### src/rtl/stack_exec_ctrl.sv
`default_nettype none
// stack_exec_ctrl: fetch/execute sequencer for a 16-bit stack-machine ISA with an
// internal operand stack, local-variable RAM port and a shared MUL/DIV ALU handshake.
module stack_exec_ctrl #(
    parameter int DATA_W    = 32,
    parameter int PC_W      = 12,
    parameter int LV_AW     = 6,
    parameter int STK_DEPTH = 16
) (
    input  logic              clk,
    input  logic              rst_n,
    input  logic              start,
    input  logic [PC_W-1:0]   start_pc,
    output logic              busy,
    output logic              done,
    output logic [DATA_W-1:0] result,
    output logic              err,
    output logic [1:0]        err_code,
    output logic              imem_req,
    output logic [PC_W-1:0]   imem_addr,
    input  logic              imem_ack,
    input  logic [15:0]       imem_rdata,
    output logic              lv_we,
    output logic [LV_AW-1:0]  lv_addr,
    output logic [DATA_W-1:0] lv_wdata,
    input  logic [DATA_W-1:0] lv_rdata,
    output logic              alu_req,
    output logic              alu_op,
    output logic [DATA_W-1:0] alu_a,
    output logic [DATA_W-1:0] alu_b,
    input  logic              alu_ack,
    input  logic [DATA_W-1:0] alu_res
);
    localparam int SP_AW = $clog2(STK_DEPTH);
    localparam int SP_W  = SP_AW + 1;
    localparam logic [SP_W-1:0] SP_FULL = SP_W'(STK_DEPTH);

    localparam logic [3:0] OP_PUSH = 4'd0,  OP_LOAD = 4'd1,  OP_STORE = 4'd2, OP_ADD = 4'd3;
    localparam logic [3:0] OP_SUB  = 4'd4,  OP_MUL  = 4'd5,  OP_DIV   = 4'd6, OP_EQ  = 4'd7;
    localparam logic [3:0] OP_NE   = 4'd8,  OP_GT   = 4'd9,  OP_GE    = 4'd10, OP_JMP = 4'd11;
    localparam logic [3:0] OP_JZ   = 4'd12, OP_POP  = 4'd13, OP_RET   = 4'd14;

    typedef enum logic [2:0] {IDLE, FETCH, EXEC, LWAIT, AWAIT} state_t;

    state_t              state, state_n;
    logic [PC_W-1:0]     pc, pc_n;
    logic [15:0]         ir, ir_n;
    logic [SP_W-1:0]     sp, sp_n;
    logic [DATA_W-1:0]   result_n, alu_a_n, alu_b_n;
    logic [1:0]          err_code_n;
    logic                done_n, err_n, alu_op_n;

    logic [DATA_W-1:0]   stk [STK_DEPTH];
    logic                stk_we;
    logic [SP_AW-1:0]    stk_widx;
    logic [DATA_W-1:0]   stk_wdata;

    logic [3:0]          opcode;
    logic [11:0]         imm;
    logic [DATA_W-1:0]   imm_sx, top, nxt, bin_res;
    logic [SP_AW-1:0]    top_idx, nxt_idx;
    logic [1:0]          need;
    logic                pushes;

    assign opcode    = ir[15:12];
    assign imm       = ir[11:0];
    assign imm_sx    = {{(DATA_W-12){imm[11]}}, imm};
    assign top_idx   = sp[SP_AW-1:0] - SP_AW'(1);
    assign nxt_idx   = sp[SP_AW-1:0] - SP_AW'(2);
    assign top       = stk[top_idx];
    assign nxt       = stk[nxt_idx];
    assign busy      = (state != IDLE);
    assign imem_addr = pc;
    assign lv_addr   = ir[LV_AW-1:0];
    assign alu_req   = (state == AWAIT);

    // Operand demand and push behaviour per opcode, used for fault checks.
    always_comb begin
        need    = 2'd0;
        pushes  = 1'b0;
        bin_res = '0;
        unique case (opcode)
            OP_PUSH, OP_LOAD:           pushes = 1'b1;
            OP_STORE, OP_JZ, OP_POP, OP_RET: need = 2'd1;
            OP_JMP, 4'd15:              need = 2'd0;
            default:                    need = 2'd2;
        endcase
        unique case (opcode)
            OP_ADD:  bin_res = nxt + top;
            OP_SUB:  bin_res = nxt - top;
            OP_EQ:   bin_res = {{(DATA_W-1){1'b0}}, (nxt == top)};
            OP_NE:   bin_res = {{(DATA_W-1){1'b0}}, (nxt != top)};
            OP_GT:   bin_res = {{(DATA_W-1){1'b0}}, ($signed(nxt) > $signed(top))};
            OP_GE:   bin_res = {{(DATA_W-1){1'b0}}, ($signed(nxt) >= $signed(top))};
            default: bin_res = '0;
        endcase
    end

    always_comb begin
        state_n    = state;
        pc_n       = pc;
        ir_n       = ir;
        sp_n       = sp;
        result_n   = result;
        err_code_n = err_code;
        done_n     = 1'b0;
        err_n      = 1'b0;
        alu_op_n   = alu_op;
        alu_a_n    = alu_a;
        alu_b_n    = alu_b;
        stk_we     = 1'b0;
        stk_widx   = sp[SP_AW-1:0];
        stk_wdata  = imm_sx;
        imem_req   = 1'b0;
        lv_we      = 1'b0;
        lv_wdata   = '0;
        unique case (state)
            IDLE: begin
                if (start) begin
                    pc_n       = start_pc;
                    sp_n       = '0;
                    err_code_n = 2'd0;
                    state_n    = FETCH;
                end
            end
            FETCH: begin
                imem_req = 1'b1;
                if (imem_ack) begin
                    ir_n    = imem_rdata;
                    pc_n    = pc + PC_W'(1);
                    state_n = EXEC;
                end
            end
            EXEC: begin
                state_n = FETCH;
                if ({{(SP_W-2){1'b0}}, need} > sp) begin
                    err_n = 1'b1; err_code_n = 2'd1; state_n = IDLE;
                end else if (pushes && (sp == SP_FULL)) begin
                    err_n = 1'b1; err_code_n = 2'd2; state_n = IDLE;
                end else if ((opcode == OP_DIV) && (top == '0)) begin
                    err_n = 1'b1; err_code_n = 2'd3; state_n = IDLE;
                end else begin
                    unique case (opcode)
                        OP_PUSH: begin
                            stk_we = 1'b1;
                            sp_n   = sp + SP_W'(1);
                        end
                        OP_LOAD:  state_n = LWAIT;
                        OP_STORE: begin
                            lv_we    = 1'b1;
                            lv_wdata = top;
                        end
                        OP_ADD, OP_SUB, OP_EQ, OP_NE, OP_GT, OP_GE: begin
                            stk_we    = 1'b1;
                            stk_widx  = nxt_idx;
                            stk_wdata = bin_res;
                            sp_n      = sp - SP_W'(1);
                        end
                        OP_MUL, OP_DIV: begin
                            // Operands leave the stack now; the result is pushed on ack.
                            alu_op_n = (opcode == OP_DIV);
                            alu_a_n  = nxt;
                            alu_b_n  = top;
                            sp_n     = sp - SP_W'(2);
                            state_n  = AWAIT;
                        end
                        OP_JMP: pc_n = PC_W'(imm);
                        OP_JZ: begin
                            sp_n = sp - SP_W'(1);
                            if (top == '0) pc_n = PC_W'(imm);
                        end
                        OP_POP: sp_n = sp - SP_W'(1);
                        OP_RET: begin
                            result_n = top;
                            done_n   = 1'b1;
                            sp_n     = sp - SP_W'(1);
                            state_n  = IDLE;
                        end
                        default: ;
                    endcase
                end
            end
            LWAIT: begin
                stk_we    = 1'b1;
                stk_wdata = lv_rdata;
                sp_n      = sp + SP_W'(1);
                state_n   = FETCH;
            end
            AWAIT: begin
                if (alu_ack) begin
                    stk_we    = 1'b1;
                    stk_wdata = alu_res;
                    sp_n      = sp + SP_W'(1);
                    state_n   = FETCH;
                end
            end
            default: state_n = IDLE;
        endcase
    end

    always_ff @(posedge clk or negedge rst_n) begin
        if (!rst_n) begin
            state    <= IDLE;
            pc       <= '0;
            ir       <= '0;
            sp       <= '0;
            result   <= '0;
            err_code <= 2'd0;
            done     <= 1'b0;
            err      <= 1'b0;
            alu_op   <= 1'b0;
            alu_a    <= '0;
            alu_b    <= '0;
        end else begin
            state    <= state_n;
            pc       <= pc_n;
            ir       <= ir_n;
            sp       <= sp_n;
            result   <= result_n;
            err_code <= err_code_n;
            done     <= done_n;
            err      <= err_n;
            alu_op   <= alu_op_n;
            alu_a    <= alu_a_n;
            alu_b    <= alu_b_n;
        end
    end

    always_ff @(posedge clk) begin
        if (stk_we) stk[stk_widx] <= stk_wdata;
    end
endmodule
`default_nettype wire

### config.mk
export PLATFORM = ihp-sg13g2
export DESIGN_NAME = stack_exec_ctrl
export DESIGN_NICKNAME = d
export VERILOG_FILES = /design/src/rtl/stack_exec_ctrl.sv
export SDC_FILE = /design/constraint.sdc
export NUM_CORES = 1
export LEC_CHECK = 0
export BUFFER_PORTS_ARGS = -buffer_cell sg13g2_buf_2
export CAP_MARGIN = 20
export CORE_MARGIN = 30
export CORE_UTILIZATION = 55
export DETAILED_ROUTE_END_ITERATION = 10
export PLACE_DENSITY = 0.82
export REMOVE_ABC_BUFFERS = 1
export SYNTH_ARGS = -nofsm -noshare
export SYNTH_HDL_FRONTEND = slang
export SYNTH_SLANG_ARGS = --single-unit
### constraint.sdc
create_clock -name clk -period 4.8 [get_ports clk]
set_input_delay 0.24 -clock clk [delete_from_list [all_inputs] [get_ports clk]]
set_output_delay 0.24 -clock clk [all_outputs]
set_load 0.05 [all_outputs]
* Yosys cells after proc, flatten, opt, wreduce, memory -nomap -nowiden
Memory sizes are Yosys's and may differ from the RTL's.
Cells that the tools add are included.
** Word-level totals
- Bits in writable memories :: 512
- Input port bits :: 97
- Register bits after elaboration :: 137
- Memories kept :: 1
- Output and inout bits :: 155
- Logic and storage cells :: 151
** Memory list
- stk :: depth 16, width 32, rd ports 2, clocked after memory_dff 0, write ports 1, RTL line 53 : logic [DATA_W-1:0] stk [STK_DEPTH];
** Operators by class
- Reduce and logical (&&, ||, !) cells :: 23
- $lt $le $gt $ge :: 3
- Muxes and demuxes :: 70
- Eq/ne operators :: 32
- Bitwise gates (word level) :: 3
- Add/subtract/negate cells :: 8
** Operators by type and width (number)
- 32-bit two-way mux :: 10
- 32-bit one-hot mux with 6 select lines :: 1
- 32-bit one-hot mux with 3 select lines :: 1
- 12-bit two-way mux :: 6
- 12-bit one-hot mux with 3 select lines :: 1
- 32-bit adder :: 1
- 32-bit == test :: 1
- 4-bit == test, second input constant :: 8
- 32-bit greater-or-equal comparator :: 1
- 32-bit greater-than comparator :: 1
- 32-bit zero test :: 1
- 32-bit inequality test :: 1
- 32-bit subtractor :: 1
- 5-bit two-way mux :: 5
- 12-bit one-hot mux with 2 select lines :: 1
- 1-bit two-way mux :: 23
- 4-bit two-way mux :: 5
- 5-bit one-hot mux with 4 select lines :: 1
- 3-bit two-way mux :: 6
- 4-bit by 3-bit == test with 1-bit output, second input constant :: 4
- 3-bit one-hot mux with 5 select lines :: 1
- 5-bit one-hot mux with 3 select lines :: 1
- 12-bit by 1-bit adder with 12-bit output, second input constant :: 1
- 2-bit inequality test, second input constant :: 5
- 38 further kinds :: 52

* Longest topological paths before layout
Gate-level depths: netlist of the first run.
An unclocked memory read counts as a cell.
- Depth in word-level cells :: 10
- Gate-level depth with buffers :: 30
- Depth with buffers taken out :: 18

* Worst setup path after synthesis of the first run
No wires, ideal clock.
- Path kind :: reg2reg
- From :: reg sp[0]
- To :: mem stk[2][0]
- Period minus slack after synthesis :: 3.232 ns
- Data arrival time :: 3.105 ns
- Buffers on the path :: 14
- Path slack :: 1.568 ns
- Stages on the path, launching flop included :: 28
- Setup time :: 0.127 ns
- Required time :: 4.673 ns
- Path through :: dfrbpq_1 buf_16 buf_16 buf_16 buf_8 buf_8 buf_8 buf_8 buf_8 buf_8 buf_8 buf_8 mux4_1 mux4_1 buf_8 xor2_1 nand4_1 nor4_1 nand4_1 nor3_1 nand2_1 o21ai_1 a21oi_1 o21ai_1 buf_4 o21ai_1 buf_8 a22oi_1
** Between the ends
- Cells in the longest elaborated chain, start to end :: 10
- Elaborated cells between the ends (all ways) :: 31
- Those cells by class :: 4 x add/sub; 3 x order compare; 3 x eq/ne; 17 x mux; 3 x reduce/logical; 1 x memory
** RTL lines
- start: declaration :: RTL line 48 : logic [SP_W-1:0] sp, sp_n;
- start signal: assignment :: RTL line 218 : sp <= sp_n;
- parallel branches: the longest is 10 deep, another holds memory 16 x 32 bit
- end: declaration :: RTL line 53
Parallel ways; which one is timed is not known.

* Worst setup path in the final report of the first run
- From :: reg sp[1]
- To :: mem stk[6][29]
Same word-level chain as after synthesis.

==> results by group, run 1 <==
Placed design
  • Area after DPL: slightly below 80000 um2
  • Global placer's final weighted congestion: 0.633
  • Port-buffer cells: 251
  • Hpwl dp: approximately 150000 um
  • Pre-CTS setup slack: approximately 250 ps

Global routing
  • Vias in the first global route: 34062
  • Largest net degree at the start of global routing: 17
  • Grt total ovfl: 0
  • First-pass GRT wire length: around 280000 um
  • Initial antenna violation count: 0
  • GR Util All Layers: 13.5%

Worst setup path
  • CP endpoint kind: flip-flop
  • CP startpoint: sp[1]
  • Worst setup SP type: flip-flop
  • Worst setup path class: reg -> reg
  • R2R setup slack: 160 ps
  • CP max FO: 8
  • CP Data Required Time: 5000 ps
  • Worst Path Arrival: 4840 ps
  • FF-to-FF Start: sp[1]

Layout
  • Final core occ: between 60 and 70%
  • Total Nets Final: 5107
  • Share of cells above drive strength 1: 9.79%
  • Reg area: roughly 32000 um2
  • Ant diodes: 0
  • Fillers: between 6000 and 7000
  • Final instance area: 84200 um2
  • Multi-input logic area: 35700 um2
  • Area delta synth->final: 14.1%

Floorplan
  • Die area: 182000 um2
  • Die outline height: 426 um
  • # IOs: 252
  • Well Taps: 0
  • Core Region: 133000 um2
  • Rows: 96
  • Initial core utilization: 55.6%
  • DIE WIDTH: 426 um

Pwr
  • Max VDD drop: just over 10000 uV
  • Leakage power: approximately 3600 nW
  • Power Density: roughly 330 nW/um2

CTS
  • Clock root cell: buf_16
  • CTS tree: done
  • H-tree levels: 4
  • Worst-path clk slew: about 30 ps
  • Sinks on Clock Net: approximately 650
  • Max Root-Sink Buffers: 3
  • Clk Latency, worst-skew pair: 400 ps
  • Cts bufs inserted: 99

Timing
  • Max-fanout violation count: 1
  • Final hold slack: between 200 and 300 ps
  • Slew margin rel.: between 60% and 70%
  • Final worst-path cycle share: 96.6%
  • Setup TNS: 0 ps
  • Final min period: between 4000 and 5000 ps
  • Clk_skew: 75.2 ps
  • Final Worst Setup Slack: 165 ps
  • Final Max Tran Viols: 0
  • Final setup fails: 0
  • Slew @ Worst Pin: 857 ps
  • Fin. Hold Viols: 0
  • Fmax: 216 MHz

Synthesis
  • Synth top area cells: dfrbpq_1 43%, mux4_1 12%, mux2_1 9.2%
  • Largest area contributor in the netlist: dfrbpq_1
  • Ys flop type: dfrbpq_1
  • Warnings from Yosys: 1
  • Mapped Area: 73800 um2
  • Most frequent cell after synthesis: dfrbpq_1
  • FF+latch count, synth: 649
  • Syn avg cell area: 18.2 um2
  • Register area share after synthesis: 43.1%
  • Top cells by count, synth: 649 x dfrbpq_1, 521 x nand2_1, 500 x o21ai_1
  • Yosys top cell area share: 43.1%
  • Mapped Cells: between 4000 and 5000
  • Distinct cells, synth: 40

Routing
  • DRT Pass-1 Iters: 5
  • Vias: 36740
  • DR WL Metal3: 89100 um
  • Vias per inst: 7.31
  • Residual DRC count: 0
  • Initial DRC Count: between 3000 and 4000
  • Routed length on Metal2: 87500 um
  • Metal4 WL: 22500 um
  • Total Routed Length: 200000 um
  • Antenna-violating nets left: 0
  • Wirelength per Cell: roughly 40 um

Hold path
  • Worst Hold Class: in -> reg
  • HP Start: lv_rdata[20]

Status
  • Failing checks: fanout limit
  • Status: complete, but fails checks

Run
  • Max Cap Viol: 0
## worst paths after layout
check	to	depth (start not counted)
min in group asynchronous	alu_b[27]	2
hold reg to reg	result[11]	2
max in group asynchronous	alu_a[11]	7
setup / recovery	stk[6][29]	25
hold / removal	stk[9][20]	5
setup reg to reg	stk[6][29]	25
## cells in the final DEF (no fill, tap or decap), drive strengths merged, types with 40 or more instances in the layout
cell / count
buf: 911
nand2b: 59
nand3: 86
tiehi: 512
mux2: 376
xnor2: 51
a221oi: 66
or2: 40
nor2b: 46
nor2: 283
a22oi: 103
and2: 66
o21ai: 500
a21oi: 176
nand2: 525
inv: 116
dfrbpq: 649
mux4: 236
## critical path, cell delays in order, from the launching register on
cell and delay (ps):
dfrbpq_1 230, buf_1 210, buf_1 180, buf_1 300, mux4_1 310, mux2_1 180, nand2_1 70, nand2_2 110
buf_1 150, a221oi_1 240, or4_1 140, nand4_1 180, a221oi_1 310, buf_2 170, nand3_1 90, or3_1 180
nand4_1 60, nand3_1 170, o21ai_1 130, nand3_1 160, o21ai_1 120, nand4_1 150, nor4_2 260, buf_8 150
buf_2 140, o21ai_1 90
## flip-flops by register name, indices dropped and copies added (netlist names)
register / count
err: 1
ir: 16
alu_a: 32
state: 3
err_code: 2
done: 1
result: 32
stk: 512
imem_addr: 12
sp: 5
alu_b: 32
alu_op: 1
## final cells by class
class                      count  area share, %
clock buffer                 114           6.14
multi-input combinational   2802           42.4
timing repair buffer         831           8.49
inverter                     115          0.782
tie                          512           4.41
clock inverter                 1        0.00646
sequential                   649           37.7
## repair_timing
action	in CTS	in global routing
gates resized for setup	0	38
hold buffers	6	28
endpoints found under the setup margin	0	199
hold endpoints to repair	6	31
setup buffers	0	17
## stage by stage
| step | std cells | power [mW] |
|---|---|---|
| floorplan | 4078 | 20.1 |
| finish | 5024 | 27.7 |
| global placement | 4858 | 21.6 |
| detailed placement | 4858 | 21.8 |
| CTS | 4979 | 27.1 |
| global route | 5024 | 28.6 |
## routing by layer
layer | global-route usage, % | part of all wire, %
Metal5 | 0.0611 | 0.52
Metal4 | 2.23 | 11
Metal3 | 21.9 | 44
Metal2 | 30.9 | 44
## power by group
part / switching [mW] / internal (mW) / total [mW]
sequential: 0.778 / 9.25 / 10.0
clock: 1.73 / 3.44 / 5.17
combinational: 7.33 / 5.14 / 12.5
total: 9.84 / 17.8 / 27.7
## cell families after synthesis
kind of cell	Yosys count	share of synthesized area (%)
AND/OR/NAND/NOR	1255	14.1
XOR/XNOR	70	1.38
flip-flops	649	43.1
AO/OA/AOI/OAI	865	11.5
multiplexers	612	21.4
buffers and inverters	607	8.56
other	1	0.00983
(Power assumes the default switching activity.)
==> run 2: changes to the inputs <==
==> constraint.sdc (replaced) <==
create_clock -name clk -period 5.6 [get_ports clk]
set_input_delay 0.28 -clock clk [delete_from_list [all_inputs] [get_ports clk]]
set_output_delay 0.28 -clock clk [all_outputs]
set_load 0.05 [all_outputs]
==> results by group, run 2 (synthesized netlist as in run 1, its figures left out) <==
Pwr
  • Max VDD drop: just over 6000 uV
  • Sequential Power Share: a little under two fifths
  • Leakage power: 3690 nW
  • Switching share of power: 35.5%
  • Pwr Total: about 23 mW
  • Power Density: 281 nW/um2
  • NetSw: between 8 and 9 mW
  • Comb pwr share: between 40% and 50%
  • Clock group share of total power: 19.0%
  • Pint: 15.1 mW

Layout
  • Most frequent cells in the layout: 649 x dfrbpq_1, 521 x nand2_1, 512 x tiehi
  • Ant diodes: 0
  • Final core occ: between 60% and 70%
  • Non-Filler Instances: 4940
  • Total Nets Final: 5023
  • Top reg by flops: stk
  • Share of cells above drive strength 1: 8.62%
  • Final instance area: 83200 um2
  • Leading cell type in the layout, fill and taps excluded: dfrbpq_1
  • Max FFs per register: slightly above 500
  • Area delta synth->final: 12.7%

Global routing
  • Initial antenna violation count: 0
  • Largest net degree at the start of global routing: 17
  • GR Util All Layers: 13.3%
  • Grt total ovfl: 0
  • Vias in the first global route: 33383
  • First-pass GRT wire length: 277000 um

Hold path
  • Hold path depth: 2
  • Worst Hold Class: in -> reg

Status
  • Status: complete, but fails checks
  • Failing checks: fanout limit

Routing
  • DRT Pass-1 Iters: 7
  • Antenna-violating nets left: 0
  • Wirelength per Cell: 39.6 um
  • Vias: 35882
  • Vias per inst: 7.26
  • Total Routed Length: 196000 um
  • Residual DRC count: 0
  • Initial DRC Count: roughly 3300

Worst setup path
  • CP Data Required Time: between 5000 and 6000 ps
  • Worst setup path class: reg -> reg
  • CP endpoint kind: flip-flop
  • R2R setup slack: a little under 500 ps
  • CP max FO: 8
  • Worst Path Arrival: 5350 ps
  • Worst setup SP type: flip-flop
  • Reg-to-Reg End: stk[9][27]
  • CP startpoint: sp[1]
  • Crit path capture: stk[9][27]
  • Depth of the worst register-to-register path: 23
  • FF-to-FF Start: sp[1]

CTS
  • Clk Latency, worst-skew pair: 380 ps
  • CTS resizes: 0
  • Cts bufs inserted: 99
  • Max Root-Sink Buffers: 3
  • CTS tree: done
  • Clock root cell: buf_16
  • H-tree levels: 4
  • Postcts setup bufs: 0
  • Sinks on Clock Net: 649
  • Worst-path clk slew: 30 ps

Timing
  • Final hold slack: roughly 130 ps
  • Final setup fails: 0
  • Final Worst Setup Slack: between 400 and 500 ps
  • Final worst-path cycle share: 91.4%
  • Final min period: 5120 ps
  • Setup TNS: 0 ps
  • Clk_skew: about 47 ps
  • Fin. Hold Viols: 0
  • RSZ-0062 raised after global routing: no
  • Max-fanout violation count: 1
  • Final Max Tran Viols: 0
  • Slew @ Worst Pin: 981 ps
  • Slew margin rel.: 60.9%
  • Fmax: 195 MHz

Placed design
  • Pre-CTS setup slack: 709 ps
  • Cells after DPL: 4803
  • Global placer's final weighted congestion: roughly 0.63
  • Port-buffer cells: ~250
  • Area after DPL: 77700 um2
  • Hpwl dp: 151000 um

Floorplan
  • Die area: 182000 um2
  • Rows: 96
  • DIE WIDTH: around 430 um
  • # IOs: 252
  • Initial core utilization: 55.6%
  • Die outline height: 426 um
  • Core Region: 133000 um2
  • Well Taps: 0

Run
  • Max Cap Viol: 0
-- run 2: how the worst min path moves through the flow --
stage,slack [ps],from,to
finish,130,imem_rdata[5],ir[5]
floorplan,270,stk[3][4],stk[3][4]
global route,20,imem_rdata[5],ir[5]
CTS,40,imem_rdata[12],ir[12]
detailed placement,280,alu_b[3],alu_b[3]
global placement,270,alu_b[0],alu_b[0]
-- run 2: cell type report --
type / instances / area [um2]
Timing Repair Buffer: 747 / 6150
Multi-Input combinational cell: 2802 / 35700
Sequential cell: 649 / 31800
Clock buffer: 114 / 5170
Inverter: 115 / 657
Fill cell: 6142 / 49500
Clock inverter: 1 / 5.44
Tie cell: 512 / 3720
-- run 2: worst max-delay path, stage by stage (launching register included) --
cell and delay [ps]:
dfrbpq_1 280, buf_1 250, buf_1 180, buf_1 270
buf_1 230, buf_1 280, mux4_1 320, mux2_1 140
mux2_1 130, a21oi_1 260, buf_1 190, inv_1 50
a22oi_1 110, nand4_1 250, a221oi_1 280, nor3_2 160
nor4_1 270, nor4_1 150, nor3_2 200, xnor2_1 140
o21ai_1 80, a21oi_1 450, buf_2 260, o21ai_1 90
-- run 2: timing repair --
action / in CTS / in global routing
endpoints found under the hold margin: 0 / 25
endpoints found under the setup margin: 0 / 0
hold buffers: 0 / 22
-- run 2: per-layer routing --
metal,routed length [um],GRT usage [%],up-vias
Metal5,2320,0.383,-
Metal2,86200,30.3,17040
Metal4,19600,1.76,126
Metal3,87700,21.7,2361
Metal1,-,-,16355
-- run 2: power by group through the flow --
stage | logic [mW] | clock network, mW | registers, mW
4_1_cts | 9.99 | 4.41 | 8.56
5_1_grt | 10.9 | 4.58 | 8.66
6_report | 10.3 | 4.43 | 8.59
3_5_place_dp | 9.90 | 0 | 8.59
2_1_floorplan | 8.33 | 0 | 8.94
3_3_place_gp | 9.74 | 0 | 8.54
==> run 3: changes to the inputs <==
--- a/config.mk
+++ b/config.mk
@@ -5,6 +5,7 @@
 export SDC_FILE = /design/constraint.sdc
 export NUM_CORES = 1
 export LEC_CHECK = 0
+export ABC_AREA = 1
 export BUFFER_PORTS_ARGS = -buffer_cell sg13g2_buf_2
 export CAP_MARGIN = 20
 export CORE_MARGIN = 30
==> results by group, run 3 <==
CTS
  • Clk Latency, worst-skew pair: 350 ps
  • CTS tree: done
  • Worst-path clk slew: ~30 ps
  • Clock root cell: buf_16
  • CTS Hold Buffers Added: 0
  • Sinks on Clock Net: ~650
  • H-tree levels: 4
  • Cts bufs inserted: 99
  • Max Root-Sink Buffers: 3

Timing
  • Fin. Hold Viols: 0
  • Final Worst Setup Slack: 550 ps
  • Slew @ Worst Pin: 937 ps
  • Final min period: between 5000 and 6000 ps
  • Final Max Tran Viols: 0
  • Final setup fails: 0
  • Fmax: 198 MHz
  • Max-fanout violation count: 2
  • Clk_skew: between 10 and 15 ps
  • Final worst-path cycle share: 90.2%
  • RSZ-0062 raised after global routing: no
  • Slew margin rel.: 62.6%

Synthesis
  • Largest area contributor in the netlist: dfrbpq_1
  • Yosys top cell area share: 42.5%
  • Distinct cells, synth: 34
  • Syn avg cell area: 14.3 um2
  • Ys flop type: dfrbpq_1
  • Most frequent cell after synthesis: nand2_1
  • Top cells by count, synth: 1032 x nand2_1, 861 x o21ai_1, 649 x dfrbpq_1
  • Mapped Area: 74900 um2
  • FF+latch count, synth: between 600 and 700
  • Warnings from Yosys: 1
  • Synth top area cells: dfrbpq_1 42%, o21ai_1 10%, nand2_1 10%
  • Register area share after synthesis: approximately 42%
  • Mapped Cells: between 5000 and 6000

Routing
  • Metal4 WL: 23700 um
  • DR WL Metal3: 92800 um
  • Antenna-violating nets left: 0
  • Vias per inst: 6.52
  • Wirelength per Cell: 32.8 um
  • Routed length on Metal2: 85400 um
  • Initial DRC Count: 3708
  • Residual DRC count: 0
  • Vias: 40734
  • Total Routed Length: roughly 200000 um
  • DRT Pass-1 Iters: 5

Floorplan
  • Die outline height: 429 um
  • # IOs: 252
  • Die area: 184000 um2
  • Initial core utilization: 55.4%
  • DIE WIDTH: 429 um
  • Rows: 97
  • Core Region: 135000 um2
  • Well Taps: 0

Layout
  • Most frequent cells in the layout: 1032 x nand2_1, 861 x o21ai_1, 649 x dfrbpq_1
  • Area delta synth->final: 10.4%
  • Leading cell type in the layout, fill and taps excluded: nand2_1
  • Total Nets Final: 6326
  • Max FFs per register: 512
  • Top reg by flops: stk
  • Share of cells above drive strength 1: a little under a tenth

Global routing
  • Vias in the first global route: 38267
  • Largest net degree at the start of global routing: 17
  • Initial antenna violation count: 0
  • First-pass GRT wire length: 295000 um
  • Grt total ovfl: 0
  • GR Util All Layers: ~14%

Worst setup path
  • CP max FO: 8
  • Worst path cell trace: buf_1 > inv_2 > xnor2_1 > buf_1 > buf_1 > buf_1 > buf_1 > buf_1 > nand2_1 > o21ai_1 > nand2_1 > inv_1 > nand4_1 > nor4_1 > nand4_1 > buf_4 > o21ai_1 > nand2b_1 > nor2_1 > buf_4 > buf_1 > buf_1 > nor2_1 > a21oi_1
  • R2R setup slack: 550 ps
  • Crit-path slowest cell: nor4_1
  • Cell mode on critical path: buf_1
  • Worst setup SP type: flip-flop
  • Largest stage delay on the critical path: 450 ps
  • CP endpoint kind: flip-flop
  • CP Data Required Time: 5810 ps
  • Worst setup path class: reg -> reg
  • Worst Path Arrival: around 5300 ps

Status
  • Failing checks: fanout limit
  • Status: complete, but fails checks

Hold path
  • Worst Hold Class: in -> reg

Placed design
  • Pre-CTS setup slack: about 300 ps
  • Hpwl dp: 161000 um
  • Global placer's final weighted congestion: 0.585
  • Port-buffer cells: roughly 250

Run
  • Max Cap Viol: 0
## run 3: stage by stage
stage / TNS (ps) / cells / util [%] / hold WS [ps] / cell area, um2
final: 0 / 6245 / 61.2 / 125 / 82700
after global placement: 0 / 6127 / 57.3 / 279 / 77500
after floorplan: -2626790 / 5305 / - / 269 / 71000
after detailed placement: 0 / 6127 / 57.3 / 283 / 77500
after global routing: 0 / 6243 / 61.1 / 37.3 / 82600
after CTS: 0 / 6242 / 61.1 / 51.6 / 82600
## run 3: logic make-up after synthesis
logic type | synth area share [%]
and+or+nand+nor | 21.1
AOI/OAI and AO/OA | 18.3
buffers and inverters | 14.5
DFF | 42.5
muxes | 3.42
xor gates and xnor gates | 0.310
other | 0.00969
## run 3: worst paths after layout
kind	cells past startpoint	start	end
min in group asynchronous	2	rst_n	result[16]
worst max-delay path	24	sp[2]	alu_b[23]
worst max register to register	24	sp[2]	alu_b[23]
worst min-delay path	2	imem_rdata[8]	ir[8]
worst min register to register	2	stk[11][0]	stk[11][0]
max in group asynchronous	7	rst_n	imem_addr[2]
## run 3: area by class of cell
| type | instances | area (um2) |
|---|---|---|
| inverters | 574 | 3220 |
| multi-input cells | 3570 | 32200 |
| tie cells | 512 | 3720 |
| repair buffers | 823 | 6500 |
| clock inverters | 1 | 5.44 |
| flip-flops and latches | 649 | 31800 |
| fillers | 7011 | 52500 |
| diodes | 2 | 10.9 |
| clock buffers | 114 | 5170 |
## run 3: per-layer routing
metal / vias up / GRT usage (%) / part of all wire, %
Metal1: 19171 / - / -
Metal2: 18642 / 30.9 / 42
Metal3: 2774 / 23.0 / 45
Metal4: 147 / 2.18 / 12
Metal5: - / 0.442 / 1.3
## run 3: repair_timing
item	in CTS	in global routing
setup buffers	0	1
gates resized for setup	0	0
endpoints found under the setup margin	0	25
## run 3: critical path, delay by kind of cell, from the launching register on
| family | cells | cell delay [ps] |
|---|---|---|
| flip-flops | 1 | 240 |
| buffers and inverters | 12 | 2390 |
| AND/OR/NAND/NOR | 8 | 1760 |
| XOR/XNOR | 1 | 210 |
| AO/OA/AOI/OAI | 3 | 290 |
Power of run 3 is not shown: default switching activity piles up to over one toggle a cycle in this logic, so the estimate is an artifact.
